`src/rtl/button_conditioner.sv`:
```
// button_conditioner: synchronise, debounce and classify a push-button into level and event pulses
module button_conditioner #(
  parameter int DEBOUNCE_CYCLES = 270000,
  parameter int LONG_PRESS_CYCLES = 27000000,
  parameter bit BTN_ACTIVE_LOW = 1'b1
) (
  input  logic clk,
  input  logic rst_n,
  input  logic btn,
  output logic btn_level,
  output logic press_pulse,
  output logic release_pulse,
  output logic short_click_pulse,
  output logic long_press_pulse
);
  localparam int DW = $clog2(DEBOUNCE_CYCLES + 1);
  localparam int HW = $clog2(LONG_PRESS_CYCLES);
  localparam logic IDLE_PIN = BTN_ACTIVE_LOW ? 1'b1 : 1'b0;
  typedef enum logic [1:0] {RELEASED, PRESSED, LONG_HELD} state_t;
  state_t state;
  logic s1, s2, s, db_done, rise, fall, hold_max;
  logic [DW-1:0] db_cnt;
  logic [HW-1:0] hold_cnt;
  assign s = s2 ^ IDLE_PIN;
  assign db_done = (s != btn_level) && (db_cnt == DW'(DEBOUNCE_CYCLES - 1));
  assign rise = db_done & s;
  assign fall = db_done & ~s;
  assign hold_max = hold_cnt == HW'(LONG_PRESS_CYCLES - 1);
  // two-flop synchroniser, idling at the released pin level
  always_ff @(posedge clk or negedge rst_n)
    if (!rst_n) {s1, s2} <= {IDLE_PIN, IDLE_PIN};
    else {s1, s2} <= {btn, s1};
  // debounce: level flips only after DEBOUNCE_CYCLES consecutive disagreeing samples
  always_ff @(posedge clk or negedge rst_n)
    if (!rst_n) begin
      db_cnt <= '0;
      btn_level <= 1'b0;
    end else begin
      db_cnt <= (s == btn_level || db_done) ? '0 : db_cnt + DW'(1);
      btn_level <= btn_level ^ db_done;
    end
  // hold FSM with registered event pulses; a release on the threshold edge counts as a short click
  always_ff @(posedge clk or negedge rst_n)
    if (!rst_n) begin
      state <= RELEASED;
      hold_cnt <= '0;
      press_pulse <= 1'b0;
      release_pulse <= 1'b0;
      short_click_pulse <= 1'b0;
      long_press_pulse <= 1'b0;
    end else begin
      press_pulse <= rise;
      release_pulse <= fall;
      short_click_pulse <= fall && state == PRESSED;
      long_press_pulse <= !fall && state == PRESSED && hold_max;
      case (state)
        RELEASED: if (rise) begin
          state <= PRESSED;
          hold_cnt <= '0;
        end
        PRESSED: if (fall) state <= RELEASED;
          else if (hold_max) state <= LONG_HELD;
          else hold_cnt <= hold_cnt + HW'(1);
        default: if (fall) state <= RELEASED;
      endcase
    end
endmodule
```
`config.mk`:
```
export PLATFORM = ihp-sg13g2
export DESIGN_NAME = button_conditioner
export DESIGN_NICKNAME = d
export VERILOG_FILES = /design/src/rtl/button_conditioner.sv
export SDC_FILE = /design/constraint.sdc
export NUM_CORES = 1
export LEC_CHECK = 0
export BUFFER_PORTS_ARGS = -buffer_cell sg13g2_buf_4
export CAP_MARGIN = 20
export CORE_MARGIN = 18
export CORE_UTILIZATION = 40
export CTS_CLUSTER_SIZE = 6
export DETAILED_ROUTE_END_ITERATION = 12
export GPL_TIMING_DRIVEN = 1
export SLEW_MARGIN = 25
export SYNTH_ARGS = -nofsm -noshare
export SYNTH_HDL_FRONTEND = slang
export SYNTH_SLANG_ARGS = --single-unit
```
`constraint.sdc`:
```
create_clock -name clk -period 2.1 [get_ports clk]
set_clock_uncertainty 0.05 [all_clocks]
set_input_delay 0 -clock clk [delete_from_list [all_inputs] [get_ports clk]]
set_output_delay 0 -clock clk [all_outputs]
set_load 0.1 [all_outputs]
```
==> summary.txt, run 1 <==
Setup path
  • Critical path arrival: 1.90 ns
  • Critical-path cell list: nand4_1 > nor4_1 > nand4_1 > a221oi_1 > buf_1 > buf_1 > buf_1 > nand3_1 > a21oi_1
  • CP Capture Type: flip-flop
  • Critical Path RT: 2.16 ns
  • Crit Path Class: flip-flop to flip-flop
  • Startpoint types: flip-flop
  • Max incr delay on CP: 0.23 ns
  • CP most frequent cell: buf_1
  • CP max-delay cell: dfrbpq_1
  • Crit Path Max Fanout: 8

Floorplanning
  • Die area: 0.0222 mm²
  • Well Taps: 0
  • Die H: 149 µm
  • Starting Density: 41.4%
  • Top Ports: 8
  • # rows: 29
  • Core footprint: 0.0123 mm²
  • Width of the die: 149 µm

Synth
  • Synth area leaders: dfrbpq_1 (51%), nor2_1 (5.8%), nand3_1 (4.3%)
  • Register area share after synthesis: 50.9%
  • Area leader, netlist: dfrbpq_1
  • Yosys reg bits: 53
  • Synth top area share: 50.9%
  • Unique masters post-synth: 28
  • Syn Nets: 310
  • YS warnings: 1
  • Cells after synthesis: 307
  • Mapped Area: 0.00510 mm²
  • Synth Area per Inst: 16.6 µm²

Route
  • DRT Pass-1 Iters: 4
  • Routed Antenna Nets: 0
  • Post-route DRC violation count: 0
  • Drt via density: 6.36
  • Wirelength per Cell: 22.5 µm
  • DR iter-0 viols: 121
  • Via Count: 2,163
  • Drt total wl: 7660 µm

STA
  • RSZ-0062 raised after global routing: false
  • Endpoints failing setup: 0
  • Hold_ws: 0.149 ns
  • Fin. max-slew vios: 0
  • Hold Vio Cnt, Final: 0
  • Max-slew headroom: 87.9%
  • Fmax: 543 MHz
  • Fin crit share: 87.6%
  • Setup TNS: 0 ns
  • Max-fanout violation count: 0
  • Min Clock Period, post-route: 1.84 ns
  • Crit path setup slack, layout: 0.260 ns
  • Worst slew pin tran: 0.304 ns

Power and ir drop
  • Leak Pwr: 446 nW
  • Worst-case vdd ir drop: 2.51 mV
  • Pwr Density: 324 mW/mm²

Place
  • Port bufs: 7
  • GPL Wtd Cong: 0.440
  • DP Area: 0.00526 mm²
  • Post-DP HPWL: 5930 µm
  • Pre-CTS WS: 0.266 ns

Worst hold path
  • Hold crit path type: flip-flop to flip-flop

Final layout
  • Final Instance Area: 0.00544 mm²
  • Fin nets: 342
  • # fillers: 749
  • Layout cell share with drive strength beyond 1: 5.00%
  • # diodes: 0
  • Layout area overhead: 6.76%

GRT
  • Largest net degree at the start of global routing: 9
  • Metal4 Resource Use GR: 0%
  • First-pass GRT wire length: 13,200 µm
  • Gr ovfl total: 0
  • Grt Metal2 use: 12.5%
  • Busiest grt layer: Metal2
  • Number of global-route vias before repair: 2,274
  • GRT Metal3 Usage: 8.55%
  • Gr usage total: 5.15%
  • Initial antenna violation count: 0

Clocking
  • Bufs on Longest Clock Path: 2
  • Num CTS Buffers: 9
  • H-tree levels: 3
  • Root buffer cell: buf_4
  • Postcts setup bufs: 0
  • CTS tree: built
  • CTS clk-pin slew, worst paths: 0.05 ns
  • Clock Sinks: 53
  • Worst-skew pair later-pin latency: 0.23 ns

Run
  • Max cap viols: 0

Outcome
  • Run status: complete, no violations
## metrics by stage
stage	std cells	utilization, %	total power [mW]
6_report	340	44.2	1.76
3_3_place_gp	326	42.7	1.41
3_5_place_dp	326	42.7	1.41
5_1_grt	340	44.2	1.82
4_1_cts	340	44.2	1.78
2_1_floorplan	307	-	1.39
## metal layers
metal   wire length [µm]  up-vias
Metal1                 -     1183
Metal2              3970      957
Metal3              3570       23
Metal4               117        0
Metal5                 0        -
## logic make-up after synthesis
| group | after synthesis | share of synthesized area, % |
|---|---|---|
| DFF | 53 | 50.9 |
| xor gates and xnor gates | 24 | 6.83 |
| AOI/OAI and AO/OA | 41 | 8.93 |
| and+or+nand+nor | 153 | 27.7 |
| muxes | 4 | 1.42 |
| buffers and inverters | 32 | 4.20 |
## cell type report
class / instances / area [µm²] / area share (%)
clock inverters: 3 / 16.3 / 0.300
repair buffers: 30 / 287 / 5.27
inverters: 23 / 125 / 2.30
clock buffers: 9 / 131 / 2.40
multi-input cells: 222 / 2290 / 42.0
flip-flops and latches: 53 / 2600 / 47.7
## state kept, by name, summed over array words and instances (netlist names)
register	flops
long_press_pulse	1
short_click_pulse	1
btn_level	1
hold_cnt	25
release_pulse	1
s2	1
s1	1
db_cnt	19
state	2
press_pulse	1
## placed cells by master (no fill, tap or decap), types with 7 or more instances in the layout
cell,Yosys,routed
buf_1,4,21
nand3_1,24,24
nand4_1,19,19
dfrbpq_1,53,53
nand2_1,15,15
nor3_1,15,15
a21o_1,15,15
and4_1,7,7
and2_1,9,9
xor2_1,12,12
buf_4,0,16
nor2_1,41,41
xnor2_1,12,12
a21oi_1,15,15
inv_1,23,26
## synthesized netlist by cell type
cell type	instances
dfrbpq_1	53
nor2_1	41
nand3_1	24
inv_1	23
nand4_1	19
a21o_1	15
a21oi_1	15
nand2_1	15
nor3_1	15
xnor2_1	12
xor2_1	12
and2_1	9
and4_1	7
a221oi_1	5
and3_1	5
nor4_1	5
o21ai_1	5
buf_1	4
buf_2	4
mux2_1	4
or2_1	4
nand2b_1	3
or3_1	2
or4_1	2
a22oi_1	1
buf_8	1
nor2b_1	1
nor3_2	1
## final timing paths
check / endpoint / depth (start not counted) / startpoint / slack [ns]
max in group asynchronous: hold_cnt[18]$_DFFE_PN0P_ / 4 / rst_n / 1.14
min in group asynchronous: db_cnt[17]$_DFF_PN0_ / 2 / rst_n / 0.29
min reg2reg: s2$_DFF_PN1_ / 0 / s1$_DFF_PN1_ / 0.15
max reg2reg: hold_cnt[20]$_DFFE_PN0P_ / 9 / db_cnt[10]$_DFF_PN0_ / 0.26
max: hold_cnt[20]$_DFFE_PN0P_ / 9 / db_cnt[10]$_DFF_PN0_ / 0.26
min: s2$_DFF_PN1_ / 0 / s1$_DFF_PN1_ / 0.15
## power by group
| group | switching [mW] | internal (mW) |
|---|---|---|
| logic | 0.0191 | 0.00943 |
| registers | 0.00401 | 1.36 |
| clock network | 0.203 | 0.162 |
| total | 0.227 | 1.54 |
## timing repair
action                    CTS  global route
hold endpoints to repair    4             0
gates resized for setup     0             0
hold buffers                2             0
## critical path, delay by kind of cell (launching register included)
| kind | cells | cell delay, ns |
|---|---|---|
| AND/OR/NAND/NOR | 4 | 0.68 |
| buffers and inverters | 3 | 0.45 |
| AO/OA/AOI/OAI | 2 | 0.29 |
| flip-flops | 1 | 0.23 |
Power figures use the tool's default switching activity.
==> run 2, diff against run 1 <==
--- a/config.mk
+++ b/config.mk
@@ -12,6 +12,7 @@
 export CTS_CLUSTER_SIZE = 6
 export DETAILED_ROUTE_END_ITERATION = 12
 export GPL_TIMING_DRIVEN = 1
+export PLACE_DENSITY = 0.6
 export SLEW_MARGIN = 25
 export SYNTH_ARGS = -nofsm -noshare
 export SYNTH_HDL_FRONTEND = slang
==> summary.txt, run 2 (same netlist as run 1, synthesis figures left out) <==
Setup path
  • FF-to-FF End: hold_cnt[3]$_DFFE_PN0P_
  • CP Capture Type: flip-flop
  • Crit Path Max Fanout: 6 (-2)
  • Critical-path cell list: nand4_1 > nor4_1 > nand4_1 > a221oi_1 > buf_1 > buf_1 > nand3_1 > a21oi_1
  • Crit Path Class: flip-flop to flip-flop
  • Startpoint types: flip-flop
  • Critical path arrival: 1.81 ns (-0.09 ns)
  • CP max-delay cell: dfrbpq_1
  • Critical Path RT: 2.16 ns (about the same)
  • Max incr delay on CP: 0.24 ns (about the same)
  • Worst R2R Setup Slack: 0.34 ns (+0.08 ns)
  • R2R cell count: 8 (-1)
  • FF-to-FF Start: db_cnt[9]$_DFF_PN0_

Power and ir drop
  • Pwr Density: 326 mW/mm² (+0.48%)
  • Sw Ratio: 13.2% (+0.31 points)
  • Flop pwr share: 77.4% (-0.2 points)
  • Worst-case vdd ir drop: 5.66 mV (+130%)
  • Cell internal pwr: 1.54 mW (about the same)
  • Clock power share: 21.0% (+0.2 points)
  • Gate power share: 1.6% (about the same)
  • Leak Pwr: 448 nW (+0.33%)
  • Switch Pwr: 0.233 mW (+2.8%)

STA
  • Hold_ws: 0.149 ns (-0.000682 ns)
  • RSZ-0062 raised after global routing: false
  • Setup TNS: 0 ns (unchanged)
  • Worst slew pin tran: 0.353 ns (+0.0489 ns)
  • Fin crit share: 83.6% (-4.0 points)
  • Min Clock Period, post-route: 1.76 ns (-0.0839 ns)
  • Max-slew headroom: 85.9% (-1.9 points)
  • Hold Vio Cnt, Final: 0 (unchanged)
  • Fin. max-slew vios: 0 (unchanged)
  • Fmax: 569 MHz (+4.8%)
  • Endpoints failing setup: 0 (unchanged)
  • Max-fanout violation count: 0 (unchanged)

GRT
  • Gr usage total: 5.38% (+0.23 points)
  • First-pass GRT wire length: 13,700 µm (+3.7%)
  • Initial antenna violation count: 0 (unchanged)
  • Number of global-route vias before repair: 2,336 (+2.7%)
  • Gr ovfl total: 0 (unchanged)
  • Largest net degree at the start of global routing: 9 (unchanged)

Route
  • Routed Antenna Nets: 0 (unchanged)
  • DRT Pass-1 Iters: 6 (+2)
  • DR iter-0 viols: 195 (+61%)
  • Post-route DRC violation count: 0 (unchanged)
  • Metal2 WL: 4110 µm (+3.6%)
  • Drt total wl: 7820 µm (+2.0%)
  • Drt via density: 6.44 (+1.3%)
  • Wirelength per Cell: 23.1 µm (+2.3%)
  • Via Count: 2,184 (+0.97%)
  • Routed wl Metal3: 3620 µm (+1.3%)
  • Highest routed layer: Metal4
  • Length of routed Metal4 wiring: 80 µm (-32%)

Clocking
  • Clock Sinks: 53 (unchanged)
  • Root buffer cell: buf_4
  • CTS resizes: 0 (unchanged)
  • CTS tree: built
  • Hold buffer count at cts: 2 (unchanged)
  • Num CTS Buffers: 9 (unchanged)
  • CTS clk-pin slew, worst paths: 0.05 ns (about the same)
  • H-tree levels: 3 (unchanged)
  • Postcts setup bufs: 0 (unchanged)
  • Worst-skew pair later-pin latency: 0.24 ns (about the same)
  • Bufs on Longest Clock Path: 2 (unchanged)

Place
  • Port bufs: 7 (unchanged)
  • GPL Wtd Cong: 0.443 (+0.80%)
  • DP Area: 0.00526 mm² (-0.14%)
  • Post-DP HPWL: 6020 µm (+1.5%)

Final layout
  • # diodes: 0 (unchanged)
  • Largest Register: hold_cnt
  • Layout area overhead: 6.62%
  • Fin nets: 341 (-0.29%)
  • Multi-input gate area: 0.00229 mm² (unchanged)
  • Most frequent cells in the layout: dfrbpq_1 (53), nor2_1 (41), inv_1 (26)
  • Final Instance Area: 0.00544 mm² (-0.13%)
  • Top flop regs: hold_cnt: 25 flops, db_cnt: 19 flops, state: 2 flops
  • Most common cell after layout, fill and taps aside: dfrbpq_1
  • Layout cell share with drive strength beyond 1: 5.01% (+0.015 points)
  • # fillers: 743 (-0.80%)
  • Max reg flops: 25 (unchanged)
  • Flip-flop and latch area: 0.00260 mm² (unchanged)

Floorplanning
  • Top Ports: 8 (unchanged)
  • Die area: 0.0222 mm² (unchanged)
  • Width of the die: 149 µm (unchanged)
  • Starting Density: 41.4% (unchanged)
  • Core footprint: 0.0123 mm² (unchanged)
  • Die H: 149 µm (unchanged)
  • # rows: 29 (unchanged)
  • Well Taps: 0 (unchanged)

Worst hold path
  • Hold crit path type: flip-flop to flip-flop
  • Hold EP: s2$_DFF_PN1_
  • Hold path depth: 0 (unchanged)
  • Hold path start: s1$_DFF_PN1_

Run
  • Max cap viols: 0 (unchanged)

Outcome
  • Run status: complete, no violations
-- run 2: cell types whose count changed in the layout (fill, tap and decap cells not counted) --
| cell | previous run | this run |
|---|---|---|
| buf_1 | 21 | 20 |
-- run 2: power groups by stage --
stage	sequential (mW)	clock, mW	combinational [mW]
6_report	1.37	0.372	0.0281
5_1_grt	1.37	0.423	0.0321
4_1_cts	1.37	0.388	0.0291
3_5_place_dp	1.39	0	0.0267
3_3_place_gp	1.39	0	0.0269
2_1_floorplan	1.39	0	0.00693
-- run 2: worst max path at each step --
stage	startpoint	end	slack (ns)	cells past startpoint
5_1_grt	db_cnt[10]$_DFF_PN0_	hold_cnt[3]$_DFFE_PN0P_	0.14	8
3_5_place_dp	db_cnt[9]$_DFF_PN0_	hold_cnt[3]$_DFFE_PN0P_	0.36	8
6_report	db_cnt[9]$_DFF_PN0_	hold_cnt[3]$_DFFE_PN0P_	0.34	8
3_3_place_gp	db_cnt[9]$_DFF_PN0_	hold_cnt[3]$_DFFE_PN0P_	0.44	8
4_1_cts	db_cnt[9]$_DFF_PN0_	hold_cnt[3]$_DFFE_PN0P_	0.34	8
2_1_floorplan	btn_level$_DFF_PN0_	hold_cnt[16]$_DFFE_PN0P_	0.42	7
-- run 2: routing by layer --
layer | vias to the layer above | global-route usage (%)
Metal5 | - | 0
Metal3 | 15 | 8.69
Metal2 | 987 | 13.4
Metal1 | 1182 | -
Metal4 | 0 | 0
-- run 2: layout make-up --
cell class,instances,area share [%]
timing repair buffer,29,5.14
multi-input combinational,222,42.1
clock buffer,9,2.40
inverter,23,2.30
clock inverter,3,0.300
sequential,53,47.8
-- run 2: through the flow --
step	utilization, %	cells	setup slack (ns)	power [mW]
floorplan	-	307	0.425	1.39
global placement	42.7	325	0.444	1.41
detailed placement	42.7	325	0.363	1.41
CTS	44.1	339	0.341	1.79
global route	44.1	339	0.138	1.82
finish	44.1	339	0.344	1.77
-- run 2: worst max-delay path, delay by kind of cell (launching register included) --
family	cells	cell delay [ns]
flip-flops	1	0.24
AO/OA/AOI/OAI	2	0.34
buffers and inverters	2	0.33
AND/OR/NAND/NOR	4	0.66
==> run 3, diff against run 2 <==
--- a/config.mk
+++ b/config.mk
@@ -12,7 +12,7 @@
 export CTS_CLUSTER_SIZE = 6
 export DETAILED_ROUTE_END_ITERATION = 12
 export GPL_TIMING_DRIVEN = 1
-export PLACE_DENSITY = 0.6
+export PLACE_DENSITY = 0.62
 export SLEW_MARGIN = 25
 export SYNTH_ARGS = -nofsm -noshare
 export SYNTH_HDL_FRONTEND = slang
==> constraint.sdc (replaced) <==
create_clock -name clk -period 1.6 [get_ports clk]
set_clock_uncertainty 0.05 [all_clocks]
set_input_delay 0 -clock clk [delete_from_list [all_inputs] [get_ports clk]]
set_output_delay 0 -clock clk [all_outputs]
set_load 0.1 [all_outputs]
==> summary.txt, run 3 (same netlist as run 1, synthesis figures left out) <==
Final layout
  • Most common cell after layout, fill and taps aside: dfrbpq_1
  • Layout cell share with drive strength beyond 1: 10.5% (+5.5 points)
  • Multi-input gate area: 0.00234 mm² (+2.5%)
  • # fillers: 722 (-2.8%)
  • # diodes: 0 (unchanged)
  • Most frequent cells in the layout: dfrbpq_1 (52), buf_1 (41), nor2_1 (39)
  • Layout area overhead: 14.1%
  • Flip-flop and latch area: 0.00260 mm² (about the same)
  • Top flop regs: hold_cnt: 25 flops, db_cnt: 19 flops, state: 2 flops
  • Max reg flops: 25 (unchanged)
  • Final Instance Area: 0.00582 mm² (+7.0%)
  • Largest Register: hold_cnt
  • Fin nets: 370 (+8.5%)

Clocking
  • H-tree levels: 3 (unchanged)
  • Bufs on Longest Clock Path: 2 (unchanged)
  • CTS tree: built
  • Num CTS Buffers: 9 (unchanged)
  • Clock Sinks: 53 (unchanged)
  • Root buffer cell: buf_4
  • CTS clk-pin slew, worst paths: 0.05 ns (about the same)
  • Worst-skew pair later-pin latency: 0.24 ns (about the same)

Power and ir drop
  • Switch Pwr: 0.324 mW (+39%)
  • Cell internal pwr: 2.05 mW (+33%)
  • Leak Pwr: 429 nW (-4.2%)
  • Worst-case vdd ir drop: 4.69 mV (-17%)
  • Flop pwr share: 75.7% (-1.7 points)
  • Clock power share: 22.5% (+1.5 points)
  • Pwr Density: 408 mW/mm² (+25%)
  • Gate power share: 1.8% (+0.2 points)
  • Sw Ratio: 13.7% (+0.51 points)
  • Design Power: 2.37 mW (+34%)

Setup path
  • R2R cell count: 8 (unchanged)
  • Startpoint types: flip-flop
  • Critical-path cell list: nand4_1 > buf_2 > nor4_2 > nand4_1 > a221oi_1 > buf_4 > nand4_1 > mux2_1
  • Crit Path Max Fanout: 6 (unchanged)
  • FF-to-FF Start: db_cnt[12]$_DFF_PN0_
  • FF-to-FF End: hold_cnt[14]$_DFFE_PN0P_
  • Critical Path RT: 1.67 ns (-0.49 ns)
  • CP Capture Type: flip-flop
  • Crit Path Class: flip-flop to flip-flop
  • Max incr delay on CP: 0.23 ns (about the same)
  • CP top delay family: simple AND/OR/NAND/NOR gates
  • CP most frequent cell: nand4_1
  • CP max-delay cell: a221oi_1
  • Worst R2R Setup Slack: 0.07 ns (-0.27 ns)
  • Critical path arrival: 1.60 ns (-0.21 ns)
  • Crit path buffers/inverters: 2 (unchanged)

Place
  • Port bufs: 7 (unchanged)
  • Post-DP HPWL: 6340 µm (+5.4%)
  • DP Area: 0.00542 mm² (+3.1%)
  • GPL Wtd Cong: 0.436 (-1.8%)

Floorplanning
  • Top Ports: 8 (unchanged)
  • Core footprint: 0.0123 mm² (unchanged)
  • Well Taps: 0 (unchanged)
  • Starting Density: 41.4% (unchanged)
  • Width of the die: 149 µm (unchanged)
  • Die area: 0.0222 mm² (unchanged)
  • # rows: 29 (unchanged)
  • Die H: 149 µm (unchanged)

STA
  • Setup TNS: 0 ns (unchanged)
  • Fin crit share: 95.5% (+12 points)
  • Max-fanout violation count: 0 (unchanged)
  • Fmax: 655 MHz (+15%)
  • Hold Vio Cnt, Final: 0 (unchanged)
  • Worst slew pin tran: 0.304 ns (-0.0490 ns)
  • RSZ-0062 raised after global routing: true
  • Max-slew headroom: 87.9% (+2.0 points)
  • Fin. max-slew vios: 0 (unchanged)
  • Endpoints failing setup: 0 (unchanged)
  • Min Clock Period, post-route: 1.53 ns (-0.229 ns)

GRT
  • Number of global-route vias before repair: 2,408 (+3.1%)
  • First-pass GRT wire length: 14,100 µm (+3.4%)
  • Gr ovfl total: 0 (unchanged)
  • Gr usage total: 5.58% (+0.20 points)
  • Initial antenna violation count: 0 (unchanged)
  • Largest net degree at the start of global routing: 9 (unchanged)

Route
  • DR iter-0 viols: 134 (-31%)
  • Drt total wl: 8760 µm (+12%)
  • Routed wl Metal3: 3990 µm (+10%)
  • Metal2 WL: 4470 µm (+8.7%)
  • Via Count: 2,395 (+9.7%)
  • Wirelength per Cell: 23.6 µm (+2.2%)
  • DRT Pass-1 Iters: 4 (-2)
  • Routed Antenna Nets: 0 (unchanged)
  • Post-route DRC violation count: 0 (unchanged)
  • Length of routed Metal4 wiring: 309 µm (+290%)
  • Drt via density: 6.44 (about the same)

Worst hold path
  • Hold path start: s1$_DFF_PN1_
  • Hold crit path type: flip-flop to flip-flop
  • Hold path depth: 0 (unchanged)
  • Hold EP: s2$_DFF_PN1_

Run
  • Max cap viols: 0 (unchanged)

Outcome
  • Run status: complete, no violations
-- run 3: worst reg2reg max path: cells and delay by family, from the launching register on --
family,cells,stage delay [ns]
AO/OA/AOI/OAI,1,0.23
multiplexers,1,0.16
flip-flops,1,0.21
AND/OR/NAND/NOR,4,0.46
buffers and inverters,2,0.29
-- run 3: cell type report --
type	instances	share of cell area (%)
Sequential cell	53	44.7
Inverter	23	2.15
Clock buffer	13	2.75
Multi-Input combinational cell	222	40.3
Timing Repair Buffer	58	9.83
Clock inverter	3	0.281
-- run 3: repair_timing --
action | in CTS | in global routing
hold buffers | 2 | 0
pin swaps | 1 | 16
setup buffers | 2 | 8
endpoints found under the hold margin | 4 | 0
setup endpoints to repair | 11 | 33
resized for setup | 1 | 18
cloned | 0 | 0
-- run 3: how the worst max path moves through the flow --
stage,slack (ns),cells after the start,startpoint,to
final,0.07,8,db_cnt[12]$_DFF_PN0_,hold_cnt[14]$_DFFE_PN0P_
after global routing,-0.04,8,db_cnt[11]$_DFF_PN0_,hold_cnt[14]$_DFFE_PN0P_
after CTS,0.007,8,db_cnt[12]$_DFF_PN0_,hold_cnt[1]$_DFFE_PN0P_
after detailed placement,-0.04,8,db_cnt[12]$_DFF_PN0_,hold_cnt[1]$_DFFE_PN0P_
after global placement,0.03,8,db_cnt[11]$_DFF_PN0_,hold_cnt[2]$_DFFE_PN0P_
after floorplan,0.1,9,db_cnt[9]$_DFF_PN0_,hold_cnt[16]$_DFFE_PN0P_
-- run 3: per-layer routing --
metal	up-vias	share of wire, %	GRT usage, %
Metal1	1249	-	-
Metal2	1089	51	13.6
Metal3	57	45	9.09
Metal4	0	3.5	0.146
Metal5	-	0	0
-- run 3: through the flow --
step / utilization (%) / instances / setup WS (ns) / hold WS [ns]
floorplan: - / 307 / 0.0951 / 0.000838
global placement: 44.0 / 344 / 0.0267 / 0.0709
detailed placement: 44.0 / 344 / -0.0409 / 0.0740
CTS: 45.9 / 364 / 0.00716 / 0.158
global route: 47.2 / 372 / -0.0414 / 0.160
finish: 47.2 / 372 / 0.0727 / 0.158
-- run 3: power by group through the flow --
stage                     Combinational [mW]  Clock [mW]  Sequential, mW
after CTS                             0.0424       0.554            1.79
final                                 0.0415       0.534            1.79
after global placement                0.0390           0            1.82
after detailed placement              0.0391           0            1.82
after floorplan                      0.00910           0            1.82
after global routing                  0.0473       0.598            1.79
